--- src/rtl/std_mem_d1_stream_writer.sv ---
// Stream-to-memory writer for a one-dimensional Calyx-style memory port.
// A go/done engine takes words from a valid/ready stream and writes them to
// addresses 0..eff_len-1. It issues one write at a time and waits for the
// memory's done before fetching the next word.
module std_mem_d1_stream_writer #(
    parameter int WIDTH    = 32,
    parameter int SIZE     = 16,
    parameter int IDX_SIZE = 4
) (
    input  logic                clk,
    input  logic                reset,
    input  logic                go,
    input  logic [IDX_SIZE:0]   len,
    output logic                done,
    output logic [IDX_SIZE:0]   count,
    input  logic [WIDTH-1:0]    in_data,
    input  logic                in_valid,
    output logic                in_ready,
    output logic [IDX_SIZE-1:0] addr0,
    output logic [WIDTH-1:0]    write_data,
    output logic                write_en,
    input  logic                mem_done
);

    // SIZE expressed in the width of len/count so comparisons stay unsigned and sized.
    localparam logic [IDX_SIZE:0] LP_SIZE = SIZE[IDX_SIZE:0];
    localparam logic [IDX_SIZE:0] LP_ONE  = {{IDX_SIZE{1'b0}}, 1'b1};

    typedef enum logic [2:0] {
        S_IDLE  = 3'd0,
        S_FETCH = 3'd1,
        S_WRITE = 3'd2,
        S_ACK   = 3'd3,
        S_DONE  = 3'd4
    } state_t;

    // Saturate the requested length to the memory depth so addr0 can never
    // run past the last word.
    function automatic logic [IDX_SIZE:0] clamp_len(input logic [IDX_SIZE:0] req);
        logic [IDX_SIZE:0] res;
        res = (req > LP_SIZE) ? LP_SIZE : req;
        return res;
    endfunction

    state_t              r_state;
    state_t              w_next;

    logic [IDX_SIZE:0]   r_eff_len;
    logic [IDX_SIZE:0]   r_count;
    logic                r_armed;
    logic [IDX_SIZE-1:0] r_addr;
    logic [WIDTH-1:0]    r_wdata;

    logic                w_start;
    logic [IDX_SIZE:0]   w_len_clamped;
    logic                w_fetch_hs;
    logic                w_ack;
    logic [IDX_SIZE:0]   w_count_inc;
    logic                w_last;

    // Start needs the engine idle and armed; armed blocks a held-high go
    // from launching back-to-back operations.
    assign w_start       = (r_state == S_IDLE) && go && r_armed;
    assign w_len_clamped = clamp_len(len);
    assign w_fetch_hs    = (r_state == S_FETCH) && in_valid;
    assign w_ack         = (r_state == S_ACK) && mem_done;
    assign w_count_inc   = r_count + LP_ONE;
    assign w_last        = (w_count_inc == r_eff_len);

    // State register; reset aborts any operation in flight.
    always_ff @(posedge clk or posedge reset) begin
        if (reset) begin
            r_state <= S_IDLE;
        end else begin
            r_state <= w_next;
        end
    end

    // Next-state decode.
    always_comb begin
        w_next = r_state;
        case (r_state)
            S_IDLE: begin
                if (w_start) begin
                    w_next = (w_len_clamped == '0) ? S_DONE : S_FETCH;
                end
            end
            S_FETCH: begin
                if (in_valid) begin
                    w_next = S_WRITE;
                end
            end
            S_WRITE: begin
                w_next = S_ACK;
            end
            S_ACK: begin
                if (mem_done) begin
                    w_next = w_last ? S_DONE : S_FETCH;
                end
            end
            S_DONE: begin
                w_next = S_IDLE;
            end
            default: begin
                w_next = S_IDLE;
            end
        endcase
    end

    // Strobes are pure decodes of the state register so reset clears them
    // in the same instant it asserts.
    always_comb begin
        done     = 1'b0;
        in_ready = 1'b0;
        write_en = 1'b0;
        case (r_state)
            S_FETCH: in_ready = 1'b1;
            S_WRITE: write_en = 1'b1;
            S_DONE:  done     = 1'b1;
            default: begin
                done     = 1'b0;
                in_ready = 1'b0;
                write_en = 1'b0;
            end
        endcase
    end

    // Operation length and acknowledged-word counter; count holds after done
    // until the next start clears it.
    always_ff @(posedge clk or posedge reset) begin
        if (reset) begin
            r_eff_len <= '0;
            r_count   <= '0;
        end else if (w_start) begin
            r_eff_len <= w_len_clamped;
            r_count   <= '0;
        end else if (w_ack) begin
            r_count   <= w_count_inc;
        end
    end

    // Address and data are captured at the stream handshake so they stay
    // stable across WRITE and ACK; the address is taken before count advances,
    // so it never reaches SIZE and never wraps.
    always_ff @(posedge clk or posedge reset) begin
        if (reset) begin
            r_addr  <= '0;
            r_wdata <= '0;
        end else if (w_fetch_hs) begin
            r_addr  <= r_count[IDX_SIZE-1:0];
            r_wdata <= in_data;
        end
    end

    // Re-arm whenever go is seen low; disarm on completion so a go that
    // stays high does not restart the engine.
    always_ff @(posedge clk or posedge reset) begin
        if (reset) begin
            r_armed <= 1'b1;
        end else if (!go) begin
            r_armed <= 1'b1;
        end else if (r_state == S_DONE) begin
            r_armed <= 1'b0;
        end
    end

    assign count      = r_count;
    assign addr0      = r_addr;
    assign write_data = r_wdata;

endmodule

--- config.mk ---
export PLATFORM = ihp-sg13g2
export DESIGN_NAME = std_mem_d1_stream_writer
export DESIGN_NICKNAME = d
export VERILOG_FILES = /design/src/rtl/std_mem_d1_stream_writer.sv
export SDC_FILE = /design/constraint.sdc
export NUM_CORES = 1
export LEC_CHECK = 0
export ABC_CLOCK_PERIOD_IN_PS = 1300
export BUFFER_PORTS_ARGS = -buffer_cell sg13g2_buf_2
export CAP_MARGIN = 40
export CORE_MARGIN = 22
export CORE_UTILIZATION = 45
export DETAILED_ROUTE_END_ITERATION = 12
export PLACE_DENSITY = 0.77
export SYNTH_ARGS = -nofsm -noshare
export SYNTH_HDL_FRONTEND = slang
export SYNTH_SLANG_ARGS = --single-unit
--- constraint.sdc ---
create_clock -name clk -period 1.3 [get_ports clk]
set_input_delay 0.26 -clock clk [delete_from_list [all_inputs] [get_ports clk]]
set_output_delay 0.26 -clock clk [all_outputs]
set_load 0.1 [all_outputs]
--- ihp-sg13g2_excerpts/config.mk ---
# From ihp-sg13g2/config.mk (excerpt)
# A value set with ?= is a default, which the design's own settings replace.
export DONT_USE_CELLS += \
sg13g2_lgcp_1 \
sg13g2_sighold \
sg13g2_slgcp_1 \
sg13g2_dfrbp_2
export IO_PLACER_V ?= Metal2
export IO_PLACER_H ?= Metal3
export MIN_ROUTING_LAYER    ?= Metal2
export MAX_ROUTING_LAYER    ?= Metal5
--- ihp-sg13g2_excerpts/tech.lef ---
# From ihp-sg13g2/lef/sg13g2_tech.lef (excerpt)
LAYER Metal2
  TYPE ROUTING ;
  DIRECTION VERTICAL ;
  PITCH 0.48 ;
  WIDTH 0.20 ;
END Metal2
LAYER Metal3
  TYPE ROUTING ;
  DIRECTION HORIZONTAL ;
  PITCH 0.42 ;
  WIDTH 0.20 ;
END Metal3
LAYER Metal4
  TYPE ROUTING ;
  DIRECTION VERTICAL ;
  PITCH 0.48 ;
  WIDTH 0.20 ;
END Metal4
LAYER Metal5
  TYPE ROUTING ;
  DIRECTION HORIZONTAL ;
  PITCH 0.42 ;
  WIDTH 0.20 ;
END Metal5
# From ihp-sg13g2/lef/sg13g2_stdcell.lef (excerpt)
SITE CoreSite
  CLASS CORE ;
  SIZE 0.48 BY 3.78 ;
END CoreSite
--- ihp-sg13g2_excerpts/setRC.tcl ---
# From ihp-sg13g2/setRC.tcl (excerpt)
# Resistance in kohm and capacitance in pF, per um of wire. Final timing uses extracted values instead.
set_layer_rc -layer Metal2 -resistance 2.53519E-03 -capacitance 1.69121E-04
set_layer_rc -layer Metal3 -resistance 1.54329E-03 -capacitance 1.82832E-04
set_layer_rc -layer Metal4 -resistance 6.31424E-04 -capacitance 1.66454E-04
set_layer_rc -layer Metal5 -resistance 6.84051E-04 -capacitance 8.57431E-05
set_wire_rc -signal -resistance 2.07259E-03 -capacitance 1.73072E-04
set_wire_rc -clock -resistance 2.48603E-03 -capacitance 1.44812E-04
--- ihp-sg13g2_excerpts/cells.lib ---
/* An excerpt, not the whole library; the values are those that the flow read. It holds, for a
   selection of cell families, the type with the most instances after synthesis (run 1). It also
   covers part of the worst setup path after synthesis (run 1). Some of that path's arcs have their
   delay table, in full. Further tables are examples, with their first few index points only. Other
   cells, attributes and tables are omitted. */
/* ihp-sg13g2/lib/sg13g2_stdcell_typ_1p20V_25C.lib */
library (sg13g2_stdcell_typ_1p20V_25C) {
  delay_model : table_lookup;
  capacitive_load_unit (1,pf);
  leakage_power_unit : "1pW";
  time_unit : "1ns";
  voltage_unit : "1V";
  input_threshold_pct_fall : 50;
  input_threshold_pct_rise : 50;
  nom_temperature : 25;
  nom_voltage : 1.2;
  output_threshold_pct_fall : 50;
  output_threshold_pct_rise : 50;
  slew_lower_threshold_pct_fall : 20;
  slew_lower_threshold_pct_rise : 20;
  slew_upper_threshold_pct_fall : 80;
  slew_upper_threshold_pct_rise : 80;
  operating_conditions (sg13g2_stdcell_typ_1p20V_25C) {
    process : 1;
    temperature : 25;
    voltage : 1.2;
  }
  power_lut_template (POWER_7x7ds1) {
    variable_1 : input_transition_time;
    variable_2 : total_output_net_capacitance;
  }
  lu_table_template (TIMING_DELAY_7x7ds1) {
    variable_1 : input_net_transition;
    variable_2 : total_output_net_capacitance;
  }
  power_lut_template (passive_POWER_7x1ds1) {
    variable_1 : input_transition_time;
  }
  cell (sg13g2_dfrbpq_1) {
    area : 48.9888;
    cell_leakage_power : 510.516;
    pin (Q) {
      direction : "output";
      function : "IQ";
      max_capacitance : 0.3;
      timing () {
        related_pin : "CLK";
        timing_sense : non_unate;
        timing_type : rising_edge;
        cell_rise (TIMING_DELAY_7x7ds1) {
          index_1 ("0.0186, 0.0966, 0.174, 0.3294, 0.6408, 1.263, 2.5074");
          index_2 ("0.001, 0.0234, 0.039, 0.0648, 0.108, 0.18, 0.3");
          values ( \
            "0.156312, 0.221556, 0.264872, 0.336742, 0.456284, 0.655461, 0.98727", \
            "0.193883, 0.259702, 0.303134, 0.374646, 0.494267, 0.693571, 1.02603", \
            "0.219552, 0.28525, 0.328671, 0.400172, 0.519756, 0.718981, 1.05283", \
            "0.258003, 0.323679, 0.367198, 0.438686, 0.558207, 0.75734, 1.0894", \
            "0.313349, 0.378983, 0.422406, 0.494019, 0.613563, 0.812697, 1.14462", \
            "0.389671, 0.455303, 0.498808, 0.570266, 0.689911, 0.889149, 1.22102", \
            "0.492522, 0.55849, 0.601935, 0.673454, 0.793027, 0.992345, 1.32417" \
          );
        }
      }
    }
    pin (CLK) {
      direction : "input";
      capacitance : 0.00276968;
      rise_capacitance : 0.00296935;
      fall_capacitance : 0.00253673;
      internal_power () {
        rise_power (passive_POWER_7x1ds1) {
          index_1 ("0.0186, 0.0966, 0.174");
          values ( \
            "0.0110468, 0.0106605, 0.0106869" \
          );
        }
      }
    }
    pin (D) {
      direction : "input";
      capacitance : 0.00141962;
      rise_capacitance : 0.00140953;
      fall_capacitance : 0.00142972;
    }
    pin (RESET_B) {
      direction : "input";
      capacitance : 0.00508666;
      rise_capacitance : 0.00509659;
      fall_capacitance : 0.00507838;
    }
    ff (IQ,IQN) {
      clear : "RESET_B'";
      clocked_on : "CLK";
      next_state : "D";
    }
  }
  cell (sg13g2_mux2_1) {
    area : 18.144;
    cell_leakage_power : 246.339;
    pin (X) {
      direction : "output";
      function : "(!S*A0)+(S*A1)";
      max_capacitance : 0.3;
      internal_power () {
        related_pin : "S";
        rise_power (POWER_7x7ds1) {
          index_1 ("0.0186, 0.0966, 0.174");
          index_2 ("0.001, 0.0234, 0.039");
          values ( \
            "0.00907677, 0.00945737, 0.00948487", \
            "0.00898543, 0.00934673, 0.00940513", \
            "0.00895423, 0.00924473, 0.00930633" \
          );
        }
      }
    }
    pin (A0) {
      direction : "input";
      capacitance : 0.00278055;
      rise_capacitance : 0.00282301;
      fall_capacitance : 0.00273808;
    }
    pin (A1) {
      direction : "input";
      capacitance : 0.00288461;
      rise_capacitance : 0.0029269;
      fall_capacitance : 0.00284232;
    }
    pin (S) {
      direction : "input";
      capacitance : 0.00505031;
      rise_capacitance : 0.00509659;
      fall_capacitance : 0.00500403;
    }
  }
  cell (sg13g2_nor2_1) {
    area : 7.2576;
    cell_leakage_power : 82.9235;
    pin (Y) {
      direction : "output";
      function : "!(A+B)";
      max_capacitance : 0.3;
    }
    pin (A) {
      direction : "input";
      capacitance : 0.00304068;
      rise_capacitance : 0.00301218;
      fall_capacitance : 0.00306918;
    }
    pin (B) {
      direction : "input";
      capacitance : 0.00291906;
      rise_capacitance : 0.00299277;
      fall_capacitance : 0.00284534;
    }
  }
  cell (sg13g2_nor3_1) {
    area : 9.072;
    pin (Y) {
      direction : "output";
      function : "!(A+B+C)";
      max_capacitance : 0.3;
      timing () {
        related_pin : "C";
        timing_sense : negative_unate;
        timing_type : combinational;
        cell_rise (TIMING_DELAY_7x7ds1) {
          index_1 ("0.0186, 0.0966, 0.174, 0.3294, 0.6408, 1.263, 2.5074");
          index_2 ("0.001, 0.0234, 0.039, 0.0648, 0.108, 0.18, 0.3");
          values ( \
            "0.05497, 0.255903, 0.392517, 0.618077, 0.995398, 1.62475, 2.67217", \
            "0.079928, 0.28532, 0.42247, 0.648649, 1.02742, 1.6559, 2.70405", \
            "0.0963977, 0.315647, 0.452484, 0.678887, 1.0568, 1.68655, 2.73439", \
            "0.11943, 0.375461, 0.516709, 0.74326, 1.12112, 1.75048, 2.79877", \
            "0.152682, 0.473243, 0.633798, 0.873176, 1.25466, 1.88333, 2.93113", \
            "0.200094, 0.611651, 0.809913, 1.09075, 1.50509, 2.14683, 3.19143", \
            "0.268871, 0.802406, 1.05985, 1.41127, 1.91209, 2.6306, 3.7215" \
          );
        }
      }
    }
    pin (A) {
      direction : "input";
      capacitance : 0.00301098;
      rise_capacitance : 0.00297013;
      fall_capacitance : 0.00305182;
    }
    pin (B) {
      direction : "input";
      capacitance : 0.00302226;
      rise_capacitance : 0.00301265;
      fall_capacitance : 0.00303188;
    }
    pin (C) {
      direction : "input";
      capacitance : 0.00289876;
      rise_capacitance : 0.00297618;
      fall_capacitance : 0.00282134;
    }
  }
  cell (sg13g2_o21ai_1) {
    area : 9.072;
    cell_leakage_power : 126.64;
    pin (Y) {
      direction : "output";
      function : "!((A1+A2)*B1)";
      max_capacitance : 0.3;
    }
    pin (A1) {
      direction : "input";
      capacitance : 0.00337155;
      rise_capacitance : 0.00346418;
      fall_capacitance : 0.00327892;
    }
    pin (A2) {
      direction : "input";
      capacitance : 0.0033406;
      rise_capacitance : 0.00352754;
      fall_capacitance : 0.00315366;
    }
    pin (B1) {
      direction : "input";
      capacitance : 0.00320963;
      rise_capacitance : 0.00329962;
      fall_capacitance : 0.00311964;
    }
  }
}
# The excerpt's cells in the synthesized netlist (run 1)
synth_cell_usage:
  columns: ["cell", "count", "area_um2"]
  rows:
  - ["dfrbpq_1", 50, 2449.4]
  - ["mux2_1", 40, 725.8]
  - ["o21ai_1", 10, 90.7]
  - ["nor2_1", 9, 65.3]
  - ["nor3_1", 4, 36.3]
  - ["types not in the excerpt (26)", 60, 696.7]
  - ["total", 173, 4064.3]

# Cell delays on the worst setup path before layout (run 1)
# No wires, ideal clock.
synth_launch:
  path_kind: "flip-flop to output port"
  launch_clock_arrival_ns: 0.0000
synth_arcs:
  columns: ["cell", "arc", "edges", "input_transition_ns", "fanout", "output_load_pF", "arc_delay_ns", "out_arrival_ns"]
  rows:
  - ["dfrbpq_1", "CLK to Q", "rise to rise", 0.0000, 1, 0.0039, 0.1557, 0.1557]
  - ["buf_4", "A to X", "rise to rise", 0.0281, 8, 0.0266, 0.0969, 0.2525]
  - ["inv_1", "A to Y", "rise to fall", 0.0437, 4, 0.0117, 0.0552, 0.3078]
  - ["nor3_1", "C to Y", "fall to rise", 0.0459, 1, 0.1000, 0.9366, 1.2444]
synth_capture:
  arrival_time_ns: 1.2444
  required_ns: 1.0400
  slack_ns: -0.2044

==> results of run 1 <==
metal layers:
metal   vias up  track usage
Metal4        0            0
Metal1      868            -
Metal2      714       0.1281
Metal3       12      0.09905
Metal5        -            0
layout by cell type, fill, tap and decap left out, types with 2 or more instances in the layout:
cell | synthesis | final
inv_1 | 4 | 9
dfrbpq_1 | 50 | 46
dfrbpq_2 | 0 | 4
a21oi_1 | 6 | 6
nor4_1 | 2 | 2
a21o_1 | 2 | 2
nand3_1 | 2 | 2
nand2b_1 | 5 | 5
buf_1 | 0 | 13
nand2_1 | 5 | 5
mux2_1 | 40 | 40
buf_4 | 3 | 11
o21ai_1 | 10 | 10
nor4_2 | 2 | 2
nor3_1 | 4 | 3
nand4_1 | 2 | 2
nor2_1 | 9 | 9
nor2b_1 | 6 | 6
nand3b_1 | 2 | 2
buf_2 | 3 | 90
and2_1 | 3 | 3
state kept, by name, indices dropped and copies added, names as in the netlist:
register / flops
write_data: 32
r_armed: 1
addr0: 4
count: 5
r_state: 3
r_eff_len: 5
area by class of cell:
cell class,instances,area [sq um],area share
flip-flops and latches,50,2457,0.4871
multi-input cells,110,1437,0.2849
repair buffers,105,956.2,0.1896
clock buffers,10,137.9,0.02734
clock inverters,6,32.66,0.006475
inverters,4,23.59,0.004676
path summary, 6_finish.rpt:
check / startpoint / end / slack, ps / cells after the start
worst max-delay path: r_state[0] / done / 90 / 4
worst min-delay path: go / r_armed / 180 / 2
worst max register to register: count[4] / r_state[2] / 170 / 5
worst min register to register: count[4] / count[4] / 310 / 1
max in group asynchronous: reset / write_data[14] / 640 / 4
min in group asynchronous: reset / addr0[2] / 280 / 2
power groups by stage:
stage          sequential [mW]  combinational, mW  clock (mW)
4_1_cts                   3.28               3.69       0.625
3_5_place_dp              3.31               3.68           0
6_report                  3.27               3.65       0.609
5_1_grt                   3.34               3.81       0.682
3_3_place_gp              3.31               3.64           0
2_1_floorplan             5.24               1.10           0
metrics by stage:
stage          instance area, sq um  utilization  setup slack, ps  hold slack, ps  instances
2_1_floorplan                  4081            -            19.56           279.7        173
5_1_grt                        5044       0.5880          -0.8624           169.3        285
6_report                       5044       0.5880            89.08           181.5        285
3_5_place_dp                   4863       0.5668            92.17           297.6        269
4_1_cts                        5033       0.5867            22.99           174.3        285
3_3_place_gp                   4863       0.5668            141.3           290.7        269
worst reg2reg max path: cells and delay by family, from the launching register on:
kind	cells	stage delay, ps
DFF	1	210
AOI/OAI and AO/OA	1	160
xor gates and xnor gates	1	200
and+or+nand+nor	3	430
cell families after synthesis:
kind of cell,Yosys count,synth area share
AND/OR/NAND/NOR,48,0.1156
AO/OA/AOI/OAI,19,0.04554
XOR/XNOR,2,0.007143
flip-flops,50,0.6027
buffers and inverters,13,0.04554
multiplexers,41,0.1835
==> results.md, run 1 <==
- Initial antenna violation count: 0
- Syn. warnings: 1
- Netlist cell types: 31
- Sw power: 3.255 mW
- Wire per inst: 27.53 um
- Nets: 322
- Share of the synthesized area in the top cell type: 0.6027
- Tightest Hold Check Type: input port to flop
- Most numerous cell in the Yosys netlist: dfrbpq_1
- CTS tree: built
- Wl on Metal2: 3887 um
- Clk sinks: 50
- Sequential-to-total area share from yosys stat: 0.6027
- Crit start category: flop
- Row count: 24
- Prevailing post-synth register cell: dfrbpq_1
- Metal4 Routed Length: 45 um
- Hold Buf Count CTS: 0
- Die X: 139.0 um
- Tmin final: 1211 ps
- CTS H-tree depth: 3
- Share of cells above drive strength 1: 0.3965
- Die area: 19330 sq um
- Clock network power share: 0.081
- Vias in the first global route: 1733
- Yosys reg bits: 50
- Cells after Synth: 173
- Total length of routed wires: 7846 um
- Power, Total: 7.536 mW
- Pleak: 256.1 nW
- DR pass1 iterations: 4
- Max Cap Viol: 0
- Max Slew Vio Count: 0
- Number of diodes: 0
- Tap cells: 0
- Metal3 routed WL: 3913 um
- Leading area contributor after synthesis: dfrbpq_1
- Pwr/cell area: 1494 nW/um^2
- Sequential power share: 0.434
- Initial Utilization: 0.4738
- CP peak stage delay: 210 ps
- Antenna-violating nets left: 0
- Period utilization: 0.9315
- DP HPWL: 6430 um
- Worst Skew: 10.14 ps
- CP arrival: 950 ps
- First-pass GRT wire length: 11910 um
- Sw Ratio: 0.4319
- First DRT Iteration DRCs: 43
- CP max FO: 5
- Clk pin slew, worst setup/hold paths: 60 ps
- GRT overflow: 0
- CTS buffer count: 9
- Top routing layer in use: Metal4
- Total internal power: 4.281 mW
- RD Place Congestion: 0.5659
- Worst-Skew Late Latency: 230 ps
- Pin slew with the least headroom to its limit: 226.7 ps
- Final hold vios: 0
- Via density: 5.593
- Sum of buffers and inverters on the critical path: 2
- DR vias: 1594
- Synth area leaders: dfrbpq_1 60%, mux2_1 18%, o21ai_1 2.2%, nor2_1 1.6%, a21oi_1 1.3%
- Syn_nets: 215
- Setup CP Type: flop to primary output
- Worst Setup End Kind: primary output
- Cell chain of the critical path: buf_1 > nor2_1 > and2_1 > buf_4
- Peak supply drop: 7893 uV
- CTS root buf: buf_4
- Total track usage: 0.05604
- Headroom to the max-slew limit: 0.9096
- Avg Cell Area, Syn: 23.49 sq um
- Status: finished, final reports clean
- Kind of cell adding the most delay to the critical path: buffers and inverters
- Max-fanout violation count: 0
- CTS resizes: 0
- Syn Std Cell Area: 4064 sq um
- Final setup vio count: 0
- Fin Setup TNS: 0 ps
- Maximum clock path buffer count: 2
- Combinational power share: 0.485
- Fill cells: 439
- CP max-delay cell: dfrbpq_1
- Core ar.: 8578 sq um
- Max Clock Freq: 825.8 MHz
- Boundary Pins: 86
- WP data required: 1040 ps
- # Post-CTS Setup Buffers: 0
- Die height: 139.0 um
- Largest net degree at the start of global routing: 9
- Synth-to-layout area growth: 24.11%
- Top cells by count, synth: 50 x dfrbpq_1, 40 x mux2_1, 10 x o21ai_1, 9 x nor2_1
- # DRC: 0
- PortBufs: 85
Power figures use the tool's default switching activity.
==> run 2: changes to the inputs <==
--- a/config.mk
+++ b/config.mk
@@ -12,6 +12,7 @@
 export CORE_UTILIZATION = 45
 export DETAILED_ROUTE_END_ITERATION = 12
 export PLACE_DENSITY = 0.77
+export REMOVE_ABC_BUFFERS = 1
 export SYNTH_ARGS = -nofsm -noshare
 export SYNTH_HDL_FRONTEND = slang
 export SYNTH_SLANG_ARGS = --single-unit
==> constraint.sdc (replaced) <==
create_clock -name clk -period 1.3 [get_ports clk]
set_input_delay 0.195 -clock clk [delete_from_list [all_inputs] [get_ports clk]]
set_output_delay 0.195 -clock clk [all_outputs]
set_load 0.1 [all_outputs]
==> run 2 against run 1 <==
Die area unchanged. Clock skew down 5.0 ps. First-iteration DRC count rose by 60%. Via count fell by 1.7%. Sequential share of layout area up 0.10 points. Wire length rose by 2.9%. Non-clock buffer count down 2. Critical endpoint is now r_state[2]. Largest power group unchanged.
==> results.md, run 2 (synthesis gave the netlist of run 1 again) <==
- Status: finished, final reports clean
- Die area: 19330 sq um
- Share of cells above drive strength 1: 0.3865
- Total length of routed wires: 8071 um
- Hold Buf Count CTS: 0
- Tightest Hold Check Type: input port to flop
- Clk pin slew, worst setup/hold paths: 50 ps
- Clk sinks: 50
- FF+latch area: 2449 sq um
- CP max FO: 8
- Initial antenna violation count: 0
- CTS root buf: buf_4
- Worst Setup End Kind: flop
- Cell area after placement: 4855 sq um
- Wire per inst: 28.62 um
- Combinational power share: 0.485
- Tmin final: 1156 ps
- Clock network power share: 0.079
- DR pass1 iterations: 4
- Via density: 5.557
- Commonest cells after routing, fill and taps aside: 92 x buf_2, 50 x dfrbpq_1, 40 x mux2_1
- Max-fanout violation count: 0
- Fin Setup TNS: 0 ps
- Sw Ratio: 0.4365
- WP data required: 1390 ps
- Final hold vios: 0
- Die height: 139.0 um
- Tap cells: 0
- # DRC: 0
- Max Cap Viol: 0
- GRT overflow: 0
- CTS resizes: 0
- Pleak: 254.1 nW
- Pwr/cell area: 1501 nW/um^2
- Number of flip-flops in the largest register: 32
- Pin slew with the least headroom to its limit: 230.2 ps
- Die X: 139.0 um
- CP arrival: 1250 ps
- Max Slew Vio Count: 0
- Initial Utilization: 0.4738
- CTS tree: built
- Row count: 24
- Vias in the first global route: 1689
- # Post-CTS Setup Buffers: 0
- Largest net degree at the start of global routing: 9
- Total track usage: 0.05693
- Number of diodes: 0
- Boundary Pins: 86
- Core ar.: 8578 sq um
- Peak supply drop: 12520 uV
- RD Place Congestion: 0.6036
- Worst Skew: 5.140 ps
- Unrepaired setup endpoints after global routing: false
- Headroom to the max-slew limit: 0.9082
- Sequential power share: 0.436
- DP HPWL: 6667 um
- Sw power: 3.287 mW
- Antenna-violating nets left: 0
- Max Clock Freq: 865.0 MHz
- Synth-to-layout area growth: 23.48%
- Nets: 320
- Crit start category: flop
- Most common cell after layout, fill and taps aside: buf_2
- First-pass GRT wire length: 11920 um
- CTS buffer count: 9
- CTS H-tree depth: 3
- Finished Cell Area: 5019 sq um
- Area occupied by multi-input gates: 1430 sq um
- Final setup vio count: 0
- Fill cells: 445
- Total internal power: 4.243 mW
- Worst-Skew Late Latency: 230 ps
- Maximum clock path buffer count: 2
- First DRT Iteration DRCs: 69
- DR vias: 1567
- Period utilization: 0.8893
- Setup CP Type: flop to flop
- PortBufs: 85
-- run 2: changes by cell type in the layout (fill, tap and decap cells not counted), sizes merged --
cell,previous run,this run
buf,115,112
-- run 2: power by group through the flow --
stage	Clock [mW]	Sequential, mW	Combinational (mW)
finish	0.595	3.29	3.65
global route	0.669	3.35	3.78
CTS	0.616	3.30	3.68
global placement	0	3.30	3.64
floorplan	0	5.27	0.994
detailed placement	0	3.32	3.66
-- run 2: final timing paths --
kind                                from              to  slack [ps]  cells after the start
worst min-delay path                  go         r_armed         120                      2
worst max register to register  count[1]      r_state[2]         140                      5
worst min register to register   r_armed         r_armed         300                      2
worst max-delay path            count[1]      r_state[2]         140                      5
min in group asynchronous          reset  write_data[17]         320                      2
max in group asynchronous          reset   write_data[9]         660                      4
-- run 2: final cells by class --
| type | instances | area share |
|---|---|---|
| inverter | 4 | 0.004338 |
| timing repair buffer | 103 | 0.1902 |
| clock inverter | 6 | 0.006508 |
| clock buffer | 9 | 0.02603 |
| multi-input combinational | 110 | 0.2849 |
| sequential | 50 | 0.4881 |
-- run 2: metrics by stage --
step           setup WS [ps]  utilization  hold WS, ps  power (mW)  std cells
3_5_place_dp           159.6       0.5660        294.5       6.986        267
6_report               144.0       0.5850        119.0       7.531        282
5_1_grt                46.03       0.5850        101.5       7.802        282
2_1_floorplan          -1237            -        279.7       6.267        164
3_3_place_gp           200.0       0.5660        291.5       6.943        267
4_1_cts                142.6       0.5850        110.7       7.588        282
-- run 2: layer usage --
metal	GRT usage	share of wire	wire [um]
Metal5	0	0	0
Metal3	0.1052	0.51	4135
Metal4	0	0.0052	42
Metal2	0.1240	0.48	3893
-- run 2: worst max-delay path, cell delays in order (launching register included) --
cell and delay, ps:
dfrbpq_1 270, nand3_1 190, nor4_2 150, or4_1 150
nand4_1 120, a221oi_1 140
==> run 3: changes to the inputs <==
--- a/config.mk
+++ b/config.mk
@@ -7,11 +7,12 @@
 export LEC_CHECK = 0
 export ABC_CLOCK_PERIOD_IN_PS = 1300
 export BUFFER_PORTS_ARGS = -buffer_cell sg13g2_buf_2
-export CAP_MARGIN = 40
+export CAP_MARGIN = 25
 export CORE_MARGIN = 22
-export CORE_UTILIZATION = 45
+export CORE_UTILIZATION = 47
+export CTS_BUF_LIST = sg13g2_buf_8
 export DETAILED_ROUTE_END_ITERATION = 12
-export PLACE_DENSITY = 0.77
+export PLACE_DENSITY = 0.8
 export REMOVE_ABC_BUFFERS = 1
 export SYNTH_ARGS = -nofsm -noshare
 export SYNTH_HDL_FRONTEND = slang
==> run 3 against run 2 <==
Critical path depth down 1. Non-clock buffer count up 4. Final area up 1.6%. Worst setup slack worse by 32 ps. Sequential share of layout area down 0.76 points. Combinational power about the same. Final cell count up 1.4%. Count of clock-buffer cells in the layout unchanged. Die area down 2.9%. Register-to-register slack about the same. Via count up 2.5%. Utilization up 2.2 points. Critical endpoint is now done. Highest routed layer unchanged.
==> results.md, run 3 (synthesis gave the netlist of run 1 again) <==
- Hold Buf Count CTS: 0
- Initial Utilization: 0.4836
- Worst Skew: 2.926 ps
- Max-fanout violation count: 0
- Core ar.: 8404 sq um
- Synth-to-layout area growth: 25.45%
- R2R Setup Slk: 140 ps
- Die height: 137.0 um
- WP data required: 1110 ps
- DP HPWL: 6636 um
- Pleak: 242.4 nW
- Max Slew Vio Count: 0
- # Post-CTS Setup Buffers: 0
- Clk pin slew, worst setup/hold paths: 30 ps
- Max Clock Freq: 841.8 MHz
- Peak supply drop: 12440 uV
- Maximum clock path buffer count: 2
- Final hold vios: 0
- Metal3 routed WL: 4265 um
- Period utilization: 0.9138
- Via density: 5.615
- Boundary Pins: 86
- Tmin final: 1188 ps
- Worst-Skew Late Latency: 170 ps
- Unrepaired setup endpoints after global routing: false
- R2R depth: 5
- RD Place Congestion: 0.5839
- Non-Filler Instances: 286
- CP arrival: 990 ps
- Share of cells above drive strength 1: 0.3776
- Antenna-violating nets left: 0
- CTS root buf: buf_8
- Final setup vio count: 0
- Pin slew with the least headroom to its limit: 292.6 ps
- Worst setup margin: 112.1 ps
- Die area: 18770 sq um
- Wl on Metal2: 3974 um
- Power, Total: 7.847 mW
- PortBufs: 85
- Nets: 324
- Headroom to the max-slew limit: 0.8833
- Wire per inst: 28.85 um
- Vias in the first global route: 1726
- Finished Cell Area: 5098 sq um
- Commonest cells after routing, fill and taps aside: 93 x buf_2, 50 x dfrbpq_1, 40 x mux2_1
- Total length of routed wires: 8252 um
- Row count: 24
- Largest net degree at the start of global routing: 9
- Status: finished, final reports clean
- Tap cells: 0
- CTS tree: built
- DR vias: 1606
- Total track usage: 0.06002
- Max Cap Viol: 0
- GRT overflow: 0
- Clk sinks: 50
- CTS buffer count: 9
- Hold depth: 2
- Die X: 137.0 um
- Most common cell after layout, fill and taps aside: buf_2
- Cell area after placement: 4854 sq um
- Number of diodes: 0
- DP Worst Slack: 170.1 ps
- Pwr/cell area: 1539 nW/um^2
- DR pass1 iterations: 4
- CTS resizes: 0
- Setup CP Type: flop to primary output
- Initial antenna violation count: 0
- Number of flip-flops in the largest register: 32
- Metal4 Routed Length: 12 um
- Tightest Hold Check Type: input port to flop
- Worst Setup End Kind: primary output
- First DRT Iteration DRCs: 62
- First-pass GRT wire length: 12280 um
- CP max FO: 8
- Min Hold Slack: 179.1 ps
- CTS H-tree depth: 3
- Crit start category: flop
- Placed Cells incl. Taps: 271
- # DRC: 0
-- run 3: worst max-delay path: stages, from the launching register on --
cell and delay [ps]:
dfrbpq_1 210, buf_1 140, nor2_1 120, and2_1 130, buf_2 220
-- run 3: power by group --
group | switching, mW | internal, mW | total, mW
sequential | 0.272 | 3.03 | 3.30
combinational | 2.69 | 0.963 | 3.65
clock | 0.376 | 0.523 | 0.899
-- run 3: per-layer routing --
layer | track usage | part of all wire | vias to the layer above
Metal4 | 0 | 0.0015 | 0
Metal1 | - | - | 871
Metal2 | 0.1304 | 0.48 | 729
Metal5 | 0 | 0 | -
Metal3 | 0.1113 | 0.52 | 6
-- run 3: worst paths after layout --
check,start,to
max,r_state[1],done
min,go,r_armed
max reg2reg,count[1],r_state[2]
min reg2reg,r_armed,r_armed
max in group asynchronous,reset,r_state[2]
min in group asynchronous,reset,write_data[10]
-- run 3: final cells by class --
| type | instances | area (sq um) |
|---|---|---|
| Clock buffer | 9 | 212.3 |
| Clock inverter | 6 | 32.66 |
| Fill cell | 431 | 3306 |
| Inverter | 4 | 21.77 |
| Multi-Input combinational cell | 110 | 1430 |
| Sequential cell | 50 | 2449 |
| Timing Repair Buffer | 107 | 952.6 |
-- run 3: through the flow --
step | util | setup TNS, ps
5_1_grt | 0.6066 | 0
3_3_place_gp | 0.5775 | 0
6_report | 0.6066 | 0
4_1_cts | 0.6066 | 0
3_5_place_dp | 0.5775 | 0
2_1_floorplan | - | -42980
